`config.mk`:
```
export PLATFORM = asap7
export DESIGN_NAME = rpn_controle_pilha
export DESIGN_NICKNAME = d
export VERILOG_FILES = /design/src/rtl/rpn_controle_pilha.sv
export SDC_FILE = /design/constraint.sdc
export NUM_CORES = 1
export LEC_CHECK = 0
export BUFFER_PORTS_ARGS = -buffer_cell BUFx2_ASAP7_75t_R
export CAP_MARGIN = 15
export CORE_ASPECT_RATIO = 0.8
export CORE_MARGIN = 3
export CORE_UTILIZATION = 45
export CORNER = BC
export DETAILED_ROUTE_END_ITERATION = 6
export GPL_TIMING_DRIVEN = 1
export MAX_ROUTING_LAYER = M5
export PLACE_DENSITY = 0.65
export SYNTH_ARGS = -nofsm -noshare
export SYNTH_HDL_FRONTEND = slang
export SYNTH_SLANG_ARGS = --single-unit
```
`constraint.sdc`:
```
# times in ps, capacitances in fF
create_clock -name Clock -period 258 [get_ports Clock]
set_input_delay 51.6 -clock Clock [delete_from_list [all_inputs] [get_ports Clock]]
set_output_delay 51.6 -clock Clock [all_outputs]
set_load 1 [all_outputs]
```
`src/rtl/rpn_controle_pilha.sv`:
```
// RPN operand stack controller: pushes operands, issues top-two operands to the ALU or
// a multi-cycle unit and writes the result back. Optional WAIT timeout: RPN_TIMEOUT_MULT_EN.
module rpn_controle_pilha #(
    parameter int WIDTH = 8,
    parameter int DEPTH = 4,
    parameter int OPW   = 3,
    parameter logic [2**OPW-1:0] MULTI_MASK = 8'b0000_0100
`ifdef RPN_TIMEOUT_MULT_EN
    , parameter int TIMEOUT = 64
`endif
) (
    input  logic                       Clock,
    input  logic                       Reset_n,
    input  logic                       Enter,
    input  logic                       Modo,
    input  logic [WIDTH-1:0]           Dado,
    input  logic [OPW-1:0]             Op,
    input  logic                       Carry,
    input  logic                       Limpar,
    input  logic [WIDTH-1:0]           ResultadoULA,
    input  logic [WIDTH-1:0]           ResultadoMult,
    input  logic                       ProntoMult,
    output logic [WIDTH-1:0]           OperandoA,
    output logic [WIDTH-1:0]           OperandoB,
    output logic [OPW-1:0]             RegOp,
    output logic                       RegCarry,
    output logic                       StartMult,
    output logic                       SelResultado,
    output logic                       AguardandoMult,
    output logic                       LoadResultado,
    output logic [WIDTH-1:0]           Topo,
    output logic [$clog2(DEPTH+1)-1:0] Nivel,
    output logic [1:0]                 Erro
);
    localparam int NW = $clog2(DEPTH+1);
    localparam int AW = $clog2(DEPTH);
    localparam logic [NW-1:0] DEPTH_N = NW'(DEPTH);
    localparam logic [NW-1:0] DOIS    = NW'(2);

    typedef enum logic [1:0] {IDLE, EXEC, WAIT} state_t;
    state_t state, state_n;

    logic [DEPTH-1:0][WIDTH-1:0] pilha;
    logic [AW-1:0] sp1, sp2, sp0;
    logic [WIDTH-1:0] res;
    logic do_push, do_ovf, do_unf, do_acc, do_wb, do_tmo;

    assign sp0 = AW'(Nivel);
    assign sp1 = AW'(Nivel - NW'(1));
    assign sp2 = AW'(Nivel - DOIS);
    assign res = SelResultado ? ResultadoMult : ResultadoULA;
    assign Topo = (Nivel == '0) ? '0 : pilha[sp1];
    assign AguardandoMult = (state == WAIT);

`ifdef RPN_TIMEOUT_MULT_EN
    localparam int CW = $clog2(TIMEOUT+1);
    logic [CW-1:0] tmo_cnt;
    // Counts WAIT cycles starting with the StartMult cycle
    always_ff @(posedge Clock or negedge Reset_n) begin
        if (!Reset_n)              tmo_cnt <= '0;
        else if (do_acc)           tmo_cnt <= '0;
        else if (state == WAIT)    tmo_cnt <= tmo_cnt + CW'(1);
    end
`endif

    always_ff @(posedge Clock or negedge Reset_n) begin
        if (!Reset_n) state <= IDLE;
        else          state <= state_n;
    end

    always_comb begin
        state_n = state;
        do_push = 1'b0;
        do_ovf  = 1'b0;
        do_unf  = 1'b0;
        do_acc  = 1'b0;
        do_wb   = 1'b0;
        do_tmo  = 1'b0;
        if (Limpar) begin
            state_n = IDLE;
        end else begin
            unique case (state)
                IDLE: if (Enter) begin
                    if (!Modo) begin
                        if (Nivel < DEPTH_N) do_push = 1'b1;
                        else                 do_ovf  = 1'b1;
                    end else if (Nivel < DOIS) begin
                        do_unf = 1'b1;
                    end else begin
                        do_acc  = 1'b1;
                        state_n = MULTI_MASK[Op] ? WAIT : EXEC;
                    end
                end
                EXEC: begin
                    do_wb   = 1'b1;
                    state_n = IDLE;
                end
                WAIT: begin
                    // A done pulse in the StartMult cycle belongs to no operation of ours
                    if (ProntoMult && !StartMult) begin
                        do_wb   = 1'b1;
                        state_n = IDLE;
                    end
`ifdef RPN_TIMEOUT_MULT_EN
                    else if (tmo_cnt == CW'(TIMEOUT-1)) begin
                        do_tmo  = 1'b1;
                        state_n = IDLE;
                    end
`endif
                end
                default: state_n = IDLE;
            endcase
        end
    end

    always_ff @(posedge Clock or negedge Reset_n) begin
        if (!Reset_n) begin
            pilha         <= '0;
            Nivel         <= '0;
            Erro          <= 2'b00;
            OperandoA     <= '0;
            OperandoB     <= '0;
            RegOp         <= '0;
            RegCarry      <= 1'b0;
            StartMult     <= 1'b0;
            SelResultado  <= 1'b0;
            LoadResultado <= 1'b0;
        end else begin
            StartMult     <= 1'b0;
            LoadResultado <= 1'b0;
            if (Limpar) begin
                Nivel        <= '0;
                Erro         <= 2'b00;
                SelResultado <= 1'b0;
            end else begin
                if (do_push) begin
                    pilha[sp0] <= Dado;
                    Nivel      <= Nivel + NW'(1);
                    Erro       <= 2'b00;
                end
                if (do_ovf) Erro <= 2'b01;
                if (do_unf) Erro <= 2'b10;
                if (do_acc) begin
                    OperandoA    <= pilha[sp2];
                    OperandoB    <= pilha[sp1];
                    RegOp        <= Op;
                    RegCarry     <= Carry;
                    Erro         <= 2'b00;
                    SelResultado <= MULTI_MASK[Op];
                    StartMult    <= MULTI_MASK[Op];
                end
                // Result replaces the lower operand; the upper one is popped
                if (do_wb) begin
                    pilha[sp2]    <= res;
                    Nivel         <= Nivel - NW'(1);
                    LoadResultado <= 1'b1;
                    SelResultado  <= 1'b0;
                end
                if (do_tmo) begin
                    Erro         <= 2'b11;
                    SelResultado <= 1'b0;
                end
            end
        end
    end
endmodule

```
==> results of run 1 <==
==> state kept, by name, indices dropped and copies added, names as in the netlist <==
signal / count
Erro: 2
SelResultado: 1
LoadResultado: 1
OperandoB: 8
OperandoA: 8
RegOp: 3
Nivel: 3
pilha: 32
StartMult: 1
state: 2
RegCarry: 1
==> synthesized netlist by cell type (4+ instances only) <==
master	count
OR3x1	11
INVx2	4
NAND2x1	29
OA211x2	15
INVx1	59
AND2x2	39
AOI21x1	35
AND4x1	9
AND3x1	7
AOI221x1	4
BUFx6f	5
NOR2x1	11
AO21x1	35
BUFx3	11
BUFx2	12
AO32x1	8
AO22x1	5
OA21x2	40
DFFASRHQNx1	62
AO221x1	11
==> cells by family (layout without fill, tap and decap cells) <==
logic type,Yosys count,count (layout)
flip-flops,62,62
other,1,62
XOR/XNOR,1,1
AND/OR/NAND/NOR,120,120
buffers and inverters,93,173
AO/OA/AOI/OAI,155,155
==> worst max-delay path, cell delays in order, from the launching register on <==
cell	delay, ps
DFFASRHQNx1	43
BUFx6f	19
BUFx12f	14
AND2x4	14
AO21x1	18
NAND2x1	8
OA21x2	19
AND2x2	15
BUFx3	12
==> per-stage QoR <==
stage / setup slack (ps) / area, um2 / power, uW / hold slack, ps / setup TNS (ps)
6_report: -3.72 / 70.2 / 1080 / 20.6 / -17.3
4_1_cts: -4.53 / 70.1 / 1090 / 18.7 / -25.6
5_1_grt: -11.1 / 70.2 / 1120 / 19.5 / -72.9
2_1_floorplan: 48.8 / 60.8 / 673 / 34.7 / 0
3_3_place_gp: 27.1 / 66.2 / 758 / 39.2 / 0
3_5_place_dp: 26.8 / 66.2 / 761 / 39.6 / 0
==> what timing repair did <==
item,4_1_cts,5_1_grt
pin swaps,2,0
resized for setup,26,0
gates cloned,3,0
hold buffers,0,0
setup endpoints to repair,8,8
setup buffers,8,1
==> worst paths after layout <==
kind	slack [ps]	depth (start not counted)	to
min	21	2	Nivel[1]$_DFFE_PN0P_
max	-4	8	Topo[2]
min reg2reg	39	1	OperandoA[5]$_DFFE_PN0P_
max in group asynchronous	175	2	Erro[0]$_DFFE_PN0P_
min in group asynchronous	29	2	OperandoB[4]$_DFFE_PN0P_
max reg2reg	21	8	OperandoB[1]$_DFFE_PN0P_
==> where the power goes <==
| group | leakage [uW] | internal, uW | switching [uW] |
|---|---|---|---|
| logic | 0.0319 | 180 | 146 |
| clock network | 0.00167 | 190 | 133 |
| registers | 0.00708 | 383 | 50.4 |
| total | 0.0406 | 753 | 330 |
==> layer usage <==
layer  track usage, %  wire length [um]  part of all wire, %  vias up
M1                  -                 -                    -     1687
M5               1.63                57                  3.8        0
M3               10.9               683                   45      300
M4               2.80               189                   12       53
M6                  -                 0                    0        0
M2               13.7               582                   38     2485
M7                  -                 0                    0        -
==> layout make-up <==
cell class	count	share of cell area, %
multi-input cells	276	41.4
flip-flops and latches	62	33.5
well taps	72	2.99
repair buffers	93	11.2
inverters	64	4.15
tie cells	62	3.86
clock inverters	1	0.125
clock buffers	15	2.76
==> summary.txt, run 1 <==
Outcome
  – Run status: finished with violations
  – Failing checks: setup timing

Clock network
  – Clock Tree Buf Depth: 2
  – CTS tree: built
  – H-tree lvl count: 3
  – CTS Sinks: 62
  – Cts bufs inserted: 9
  – Worst-path clk slew: 16 ps
  – Worst-Skew Late Latency: 46 ps
  – Clock root cell: BUFx4

Drt
  – Routed length per instance: 2.35 um
  – First DRT Iteration DRCs: 145
  – Vias per Instance: 7.02
  – Final ANT Viol Nets: 0
  – Final wirelength: 1510 um
  – Remaining DRCs: 0
  – First-pass iteration count of the detailed router: 4
  – Vias: 4525

Die
  – # IOs: 71
  – Starting Density: 47.3%
  – Core ar.: 123 um2
  – Die width: 18.7 um
  – Core Rows: 36
  – Die H: 16.2 um
  – Die Area: 302 um2

Setup path
  – FF-to-FF Start: Nivel[1]$_DFFE_PN0P_
  – Startpoint Class: flop
  – CP startpoint: Nivel[1]$_DFFE_PN0P_
  – CP Class: flop to output pin
  – Critical path capture point type: output pin
  – CP required: 206 ps
  – CP arrival: 210 ps
  – Crit path max fanout: 6

Cells and area
  – Nets: 602
  – Share of layout cells above drive strength 1: 38.6%
  – Area occupied by multi-input gates: 29.1 um2
  – Post-layout util: 57.1%
  – Area grow syn2layout: 20.7%
  – Register area: 23.5 um2
  – Cell Count, Final, Fillers Out: 645
  – Fillers: 642
  – Most common cell after layout, fill and taps aside: BUFx2
  – N_diodes: 0
  – Most frequent cells in the layout: BUFx2, DFFASRHQNx1, TIEHIx1

STA
  – Final setup viols: 7
  – RSZ-0062 raised after global routing: yes
  – FMAX: 3.82 GHz
  – Hold Fails Final Rpt: 0
  – Post-route clock period utilization: 101%
  – Worst setup margin: -3.72 ps
  – Clock skew: 2.47 ps
  – Post-route minimum period: 262 ps
  – Worst Max-Slew Pin Slew: 186 ps
  – Relative slew slack: 41.9%
  – Max-slew violation count: 0

Global route
  – Pin count of the biggest net entering global routing: 63
  – Grt total ovfl: 0
  – Number of global-route vias before repair: 4038
  – Overall routing resource usage: 7.75%
  – First-pass GRT wire length: 2300 um

Yosys
  – Post-synthesis simple-gate area fraction: 19.7%
  – Post-synthesis cell type count: 35
  – Top-area cell type share of the netlist area: 40.4%
  – Mapped Area: 58.1 um2
  – Ys async rst share: 100%
  – Synth area leader: DFFASRHQNx1
  – Synth Instances: 432
  – Post-synthesis average cell area: 0.135 um2
  – Combinational family with the most area after synthesis: compound AO/OA/AOI/OAI gates
  – Sequential-to-total area share from yosys stat: 40.4%
  – Main synth FF type: DFFASRHQNx1
  – Compound-Gate Fraction of Synth Area: 29.6%
  – Top cells by area, synth: DFFASRHQNx1, AOI21x1, OA21x2, AND2x2, AO21x1
  – XOR/XNOR Fraction of Synth Area: 0.276%
  – Yosys reg bits: 62
  – Warnings from Yosys: 1
  – Area share of fa/ha/maj cells after synthesis: 0%

Min path
  – Hold Path Class: primary input to flop
  – Hold path startpoint: Limpar

Power and ir drop
  – Maximum vdd ir drop: 4.57 mV
  – Leak pwr: 0.0406 uW
  – Pwr per Cell Area: 15400 nW/um2

Placement
  – Port Buffers: 70
  – GPL Wtd Cong: 0.642
  – Placed insts: 617
  – Post-DP HPWL: 1150 um

Flow run
  – Max-Cap Viols: 0
Power figures use the tool's default switching activity.
==> run 2, diff against run 1 <==
--- a/config.mk
+++ b/config.mk
@@ -8,7 +8,7 @@
 export BUFFER_PORTS_ARGS = -buffer_cell BUFx2_ASAP7_75t_R
 export CAP_MARGIN = 15
 export CORE_ASPECT_RATIO = 0.8
-export CORE_MARGIN = 3
+export CORE_MARGIN = 1.2
 export CORE_UTILIZATION = 45
 export CORNER = BC
 export DETAILED_ROUTE_END_ITERATION = 6
==> summary.txt, run 2 (synthesized netlist as in run 1, its figures left out) <==
Cells and area
  – Most common cell after layout, fill and taps aside: BUFx2 (unchanged)
  – Share of layout cells above drive strength 1: 38.1% (was 38.6%)
  – N_diodes: 0 (unchanged)
  – Largest register FFs: 32 (unchanged)
  – Finished Cell Area: 69.4 um2 (was 70.2 um2)
  – Nets: 596 (was 602)
  – Largest registers: pilha (32), OperandoA (8), OperandoB (8) (unchanged)
  – Largest register by flop count: pilha (unchanged)
  – Post-layout util: 55.0% (was 57.1%)
  – Area grow syn2layout: 19.5% (was 20.7%)
  – Most frequent cells in the layout: BUFx2, DFFASRHQNx1, TIEHIx1 (unchanged)
  – Cell Count, Final, Fillers Out: 641 (was 645)

Drt
  – First DRT Iteration DRCs: 114 (was 145)
  – Routed length per instance: 2.03 um (was 2.35 um)
  – Final wirelength: 1300 um (was 1510 um)
  – DR WL M3: 566 um (was 683 um)
  – Remaining DRCs: 0 (unchanged)
  – Vias: 4390 (was 4525)
  – Final ANT Viol Nets: 0 (unchanged)
  – M4 routed WL: 141 um (was 189 um)
  – Vias per Instance: 6.85 (was 7.02)
  – Length of routed wiring on M2: 562 um (was 582 um)
  – First-pass iteration count of the detailed router: 4 (unchanged)

Placement
  – Port Buffers: 70 (unchanged)
  – GPL Wtd Cong: 0.637 (was 0.642)
  – Post-DP HPWL: 977 um (was 1150 um)
  – Placed insts: 617 (unchanged)
  – Placed Area: 66.3 um2 (was 66.2 um2)

Clock network
  – Worst-path clk slew: 16 ps (about the same)
  – CTS Sinks: 62 (unchanged)
  – CTS Hold Buffers Added: 0 (unchanged)
  – Clock Tree Buf Depth: 2 (unchanged)
  – CTS tree: built (unchanged)
  – Worst-Skew Late Latency: 47 ps (was 46 ps)
  – Cts bufs inserted: 9 (unchanged)
  – Clock root cell: BUFx4 (unchanged)
  – H-tree lvl count: 3 (unchanged)

Setup path
  – CP required: 206 ps (about the same)
  – CP arrival: 211 ps (was 210 ps)
  – Crit path max fanout: 6 (unchanged)
  – R2r setup slk: 23 ps (was 21 ps)
  – Startpoint Class: flop (unchanged)
  – CP Class: flop to output pin (unchanged)
  – Critical path capture point type: output pin (unchanged)

Flow run
  – Max-Cap Viols: 0 (unchanged)

Outcome
  – Failing checks: setup timing (unchanged)
  – Run status: finished with violations (unchanged)

STA
  – Final setup viols: 8 (was 7)
  – Post-route clock period utilization: 102% (was 101%)
  – Worst Max-Slew Pin Slew: 95.8 ps (was 186 ps)
  – Worst setup margin: -4.74 ps (was -3.72 ps)
  – Post-route minimum period: 263 ps (was 262 ps)
  – RSZ-0062 raised after global routing: yes (unchanged)
  – Max-slew violation count: 0 (unchanged)
  – FMAX: 3.81 GHz (was 3.82 GHz)
  – Clock skew: 3.02 ps (was 2.47 ps)
  – Relative slew slack: 70.1% (was 41.9%)
  – Hold Fails Final Rpt: 0 (unchanged)

Power and ir drop
  – Seq pwr share: 41.0% (was 40.0%)
  – Combinational share of power: 30.3% (was 30.1%)
  – Clock network power share: 28.7% (was 29.9%)
  – Power Total: 1060 uW (was 1080 uW)
  – Switching share of power: 30.9% (was 30.4%)
  – Leak pwr: 0.0393 uW (was 0.0406 uW)
  – Pwr per Cell Area: 15200 nW/um2 (was 15400 nW/um2)
  – Int Pwr: 732 uW (was 753 uW)
  – Maximum vdd ir drop: 4.47 mV (was 4.57 mV)
  – NetSw: 327 uW (was 330 uW)

Global route
  – Number of global-route vias before repair: 4022 (was 4038)
  – Overall routing resource usage: 11.1% (was 7.75%)
  – Pin count of the biggest net entering global routing: 63 (unchanged)
  – Grt total ovfl: 0 (unchanged)
  – First-pass GRT wire length: 2050 um (was 2300 um)

Die
  – Starting Density: 46.0% (was 47.3%)
  – # IOs: 71 (unchanged)
  – Die H: 12.6 um (was 16.2 um)
  – Core Rows: 37 (was 36)
  – Die Area: 190 um2 (was 302 um2)
  – Die width: 15.1 um (was 18.7 um)
  – Core ar.: 126 um2 (was 123 um2)

Min path
  – Hold Path Class: primary input to asynchronous set/reset pin (was primary input to flop)
-- run 2: cell count changes in the layout (fill, tap and decap cells not counted), moves of 2 or more --
cell and change:
BUFx3 -9, BUFx8 +2, INVx2 -2, INVx3 +4, BUFx12 -2
-- run 2: final cells by class --
cell class	count	area [um2]
tie cells	62	2.71
repair buffers	87	7.19
clock buffers	14	1.75
clock inverters	2	0.146
multi-input cells	276	29.0
fillers	698	56.8
well taps	74	2.16
inverters	64	2.95
flip-flops and latches	62	23.5
-- run 2: worst max-delay path, cell delays in order (launching register included) --
cell and delay [ps]:
DFFASRHQNx1 43, BUFx6f 18, BUFx12f 14, AND2x4 14, AO21x1 19, NAND2x1 9
OA21x2 18, AND2x2 15, BUFx3 12
-- run 2: power groups by stage --
stage | Combinational (uW) | Sequential, uW | Clock [uW]
floorplan | 243 | 430 | 0
global placement | 311 | 441 | 0
detailed placement | 314 | 442 | 0
CTS | 321 | 433 | 308
global route | 339 | 437 | 319
finish | 321 | 434 | 304
-- run 2: timing repair --
| action | 4_1_cts | 5_1_grt |
|---|---|---|
| endpoints found under the setup margin | 8 | 8 |
| resized for setup | 15 | 4 |
| setup buffers | 5 | 0 |
| cloned | 3 | 0 |
| pin swaps | 1 | 1 |
-- run 2: per-layer routing --
| layer | part of all wire [%] | global-route usage, % | vias up |
|---|---|---|---|
| M1 | - | - | 1675 |
| M2 | 43 | 21.4 | 2407 |
| M3 | 43 | 14.8 | 272 |
| M4 | 11 | 3.89 | 36 |
| M5 | 2.5 | 2.05 | 0 |
| M6 | 0 | - | 0 |
| M7 | 0 | - | - |
-- run 2: metrics by stage --
stage | worst slack (ps) | hold slack [ps] | TNS [ps]
6_report | -4.74 | 16.8 | -23.4
5_1_grt | -13.1 | 17.5 | -90.2
4_1_cts | -5.66 | 18.4 | -30.0
3_5_place_dp | 29.0 | 40.1 | 0
3_3_place_gp | 31.1 | 39.5 | 0
2_1_floorplan | 48.8 | 34.7 | 0
-- run 2: path summary, 6_finish.rpt --
| kind | end | start | depth (start not counted) |
|---|---|---|---|
| worst min register to register | OperandoA[5]$_DFFE_PN0P_ | OperandoA[5]$_DFFE_PN0P_ | 1 |
| worst max register to register | OperandoA[4]$_DFFE_PN0P_ | Nivel[1]$_DFFE_PN0P_ | 8 |
| max in group asynchronous | OperandoA[6]$_DFFE_PN0P_ | Reset_n | 2 |
| min in group Clock | Nivel[1]$_DFFE_PN0P_ | Limpar | 2 |
| worst min-delay path | StartMult$_DFF_PN0_ | Reset_n | 2 |
| worst max-delay path | Topo[2] | Nivel[1]$_DFFE_PN0P_ | 8 |
==> run 3, diff against run 2 <==
--- a/config.mk
+++ b/config.mk
@@ -7,14 +7,17 @@
 export LEC_CHECK = 0
 export BUFFER_PORTS_ARGS = -buffer_cell BUFx2_ASAP7_75t_R
 export CAP_MARGIN = 15
+export CELL_PAD_IN_SITES_DETAIL_PLACEMENT = 1
+export CELL_PAD_IN_SITES_GLOBAL_PLACEMENT = 2
 export CORE_ASPECT_RATIO = 0.8
 export CORE_MARGIN = 1.2
-export CORE_UTILIZATION = 45
+export CORE_UTILIZATION = 38
 export CORNER = BC
+export CTS_CLUSTER_SIZE = 24
 export DETAILED_ROUTE_END_ITERATION = 6
 export GPL_TIMING_DRIVEN = 1
 export MAX_ROUTING_LAYER = M5
-export PLACE_DENSITY = 0.65
+export PLACE_DENSITY = 0.8
 export SYNTH_ARGS = -nofsm -noshare
 export SYNTH_HDL_FRONTEND = slang
 export SYNTH_SLANG_ARGS = --single-unit
==> summary.txt, run 3 (synthesized netlist as in run 1, its figures left out) <==
Global route
  – Busiest grt layer: M2 (unchanged)
  – M3 Use GR: 14.9% (was 14.8%)
  – Pin count of the biggest net entering global routing: 34 (was 63)
  – First-pass GRT wire length: 2220 um (was 2050 um)
  – M2 Usage GRT: 20.3% (was 21.4%)
  – Grt total ovfl: 0 (unchanged)
  – Number of global-route vias before repair: 4129 (was 4022)
  – Grt M4 use: 2.76% (was 3.89%)
  – Overall routing resource usage: 10.7% (was 11.1%)

Clock network
  – Cts bufs inserted: 9 (unchanged)
  – Worst-Skew Late Latency: 47 ps (about the same)
  – Clock root cell: BUFx4 (unchanged)
  – CTS tree: built (unchanged)
  – Clock Tree Buf Depth: 2 (unchanged)
  – H-tree lvl count: 3 (unchanged)
  – CTS Hold Buffers Added: 0 (unchanged)
  – Worst-path clk slew: 16 ps (about the same)
  – CTS Sinks: 62 (unchanged)

Drt
  – Vias per Instance: 6.82 (was 6.85)
  – First DRT Iteration DRCs: 96 (was 114)
  – Remaining DRCs: 0 (unchanged)
  – Vias: 4411 (was 4390)
  – Final wirelength: 1440 um (was 1300 um)
  – First-pass iteration count of the detailed router: 3 (was 4)
  – Routed length per instance: 2.23 um (was 2.03 um)
  – Final ANT Viol Nets: 0 (unchanged)

Cells and area
  – Fillers: 1001 (was 698)
  – Largest register by flop count: pilha (unchanged)
  – Most common cell after layout, fill and taps aside: BUFx2 (unchanged)
  – Most frequent cells in the layout: BUFx2, DFFASRHQNx1, TIEHIx1 (unchanged)
  – Register area: 23.5 um2 (unchanged)
  – N_diodes: 0 (unchanged)
  – Largest registers: pilha (32), OperandoA (8), OperandoB (8) (unchanged)
  – Finished Cell Area: 69.2 um2 (was 69.4 um2)
  – Area occupied by multi-input gates: 28.9 um2 (was 29.0 um2)
  – Share of layout cells above drive strength 1: 37.9% (was 38.1%)
  – Largest register FFs: 32 (unchanged)
  – Nets: 596 (unchanged)
  – Area grow syn2layout: 19.0% (was 19.5%)

Setup path
  – Critical path capture point type: output pin (unchanged)
  – Crit path max fanout: 11 (was 6)
  – Startpoint Class: flop (unchanged)
  – CP arrival: 212 ps (was 211 ps)
  – CP required: 206 ps (about the same)
  – CP Class: flop to output pin (unchanged)

STA
  – Final setup viols: 8 (unchanged)
  – Post-route minimum period: 263 ps (about the same)
  – Hold Fails Final Rpt: 0 (unchanged)
  – RSZ-0062 raised after global routing: yes (unchanged)
  – Worst setup margin: -5.31 ps (was -4.74 ps)
  – FMAX: 3.80 GHz (was 3.81 GHz)
  – Clock skew: 2.74 ps (was 3.02 ps)
  – Post-route clock period utilization: 102% (about the same)
  – Hold WS: 18.6 ps (was 16.8 ps)
  – Max-slew violation count: 0 (unchanged)
  – Worst Max-Slew Pin Slew: 117 ps (was 95.8 ps)
  – Relative slew slack: 63.4% (was 70.1%)

Placement
  – Post-DP HPWL: 1080 um (was 977 um)
  – Port Buffers: 70 (unchanged)
  – GPL Wtd Cong: 0.636 (was 0.637)
  – Place WS: 26.7 ps (was 29.0 ps)
  – Placed Area: 66.6 um2 (was 66.3 um2)

Power and ir drop
  – Leak pwr: 0.0384 uW (was 0.0393 uW)
  – Maximum vdd ir drop: 4.67 mV (was 4.47 mV)
  – Pwr per Cell Area: 15100 nW/um2 (was 15200 nW/um2)

Die
  – Die Area: 218 um2 (was 190 um2)
  – Core ar.: 149 um2 (was 126 um2)
  – # IOs: 71 (unchanged)
  – Core Rows: 40 (was 37)
  – Die H: 13.5 um (was 12.6 um)
  – Die width: 16.2 um (was 15.1 um)
  – Starting Density: 39.1% (was 46.0%)

Flow run
  – Max-Cap Viols: 0 (unchanged)

Outcome
  – Run status: finished with violations (unchanged)
  – Failing checks: setup timing (unchanged)

Min path
  – Hold Path Class: primary input to asynchronous set/reset pin (unchanged)
run 3: cell count changes in the layout (fill, tap and decap cells not counted), moves of 2 or more:
cell    before  now
BUFx2       65   72
AND2x2      36   39
AND2x4       6    3
BUFx3       15   11
INVx3        4    2
run 3: per-layer routing:
metal	vias up	wire, um
M1	1675	-
M6	0	0
M4	38	103
M5	0	38
M3	249	629
M2	2449	667
M7	-	0
run 3: repair_timing:
item	in CTS	in global routing
pin swaps	1	1
endpoints found under the setup margin	8	8
setup buffers	4	0
cloned	2	0
resized for setup	10	0
run 3: final timing paths:
path	from	slack, ps	cells past startpoint	to
setup reg to reg	Nivel[1]$_DFFE_PN0P_	20	8	OperandoA[4]$_DFFE_PN0P_
max in group asynchronous	Reset_n	179	2	Nivel[1]$_DFFE_PN0P_
hold reg to reg	OperandoA[5]$_DFFE_PN0P_	39	1	OperandoA[5]$_DFFE_PN0P_
min in group Clock	Limpar	21	2	Nivel[1]$_DFFE_PN0P_
hold / removal	Reset_n	19	1	StartMult$_DFF_PN0_
setup / recovery	Nivel[1]$_DFFE_PN0P_	-5	7	Topo[2]
run 3: cell type report:
| type | count | share of cell area [%] |
|---|---|---|
| clock buffer | 14 | 2.38 |
| clock inverter | 2 | 0.232 |
| tie | 62 | 3.92 |
| tap | 80 | 3.37 |
| timing repair buffer | 87 | 10.1 |
| multi-input combinational | 276 | 41.7 |
| inverter | 64 | 4.30 |
| sequential | 62 | 34.0 |
run 3: worst max-delay path, cell delays in order (launching register included):
cell	delay [ps]
DFFASRHQNx1	50
BUFx10	23
AND2x2	17
AO21x1	18
NAND2x1	8
OA21x2	18
AND2x2	14
BUFx2	13
run 3: report_power, final:
group          internal [uW]  switching, uW  leakage (uW)
registers                382           50.2       0.00708
clock network            158            136       0.00142
logic                    176            142        0.0299
total                    716            328        0.0384
run 3: through the flow:
| stage | setup TNS (ps) | std cells | total power [uW] | utilization, % |
|---|---|---|---|---|
| floorplan | 0 | 493 | 673 | - |
| global placement | 0 | 625 | 754 | 44.8 |
| detailed placement | 0 | 625 | 758 | 44.8 |
| CTS | -35.4 | 647 | 1050 | 46.5 |
| global route | -101 | 647 | 1080 | 46.5 |
| finish | -25.1 | 647 | 1040 | 46.5 |
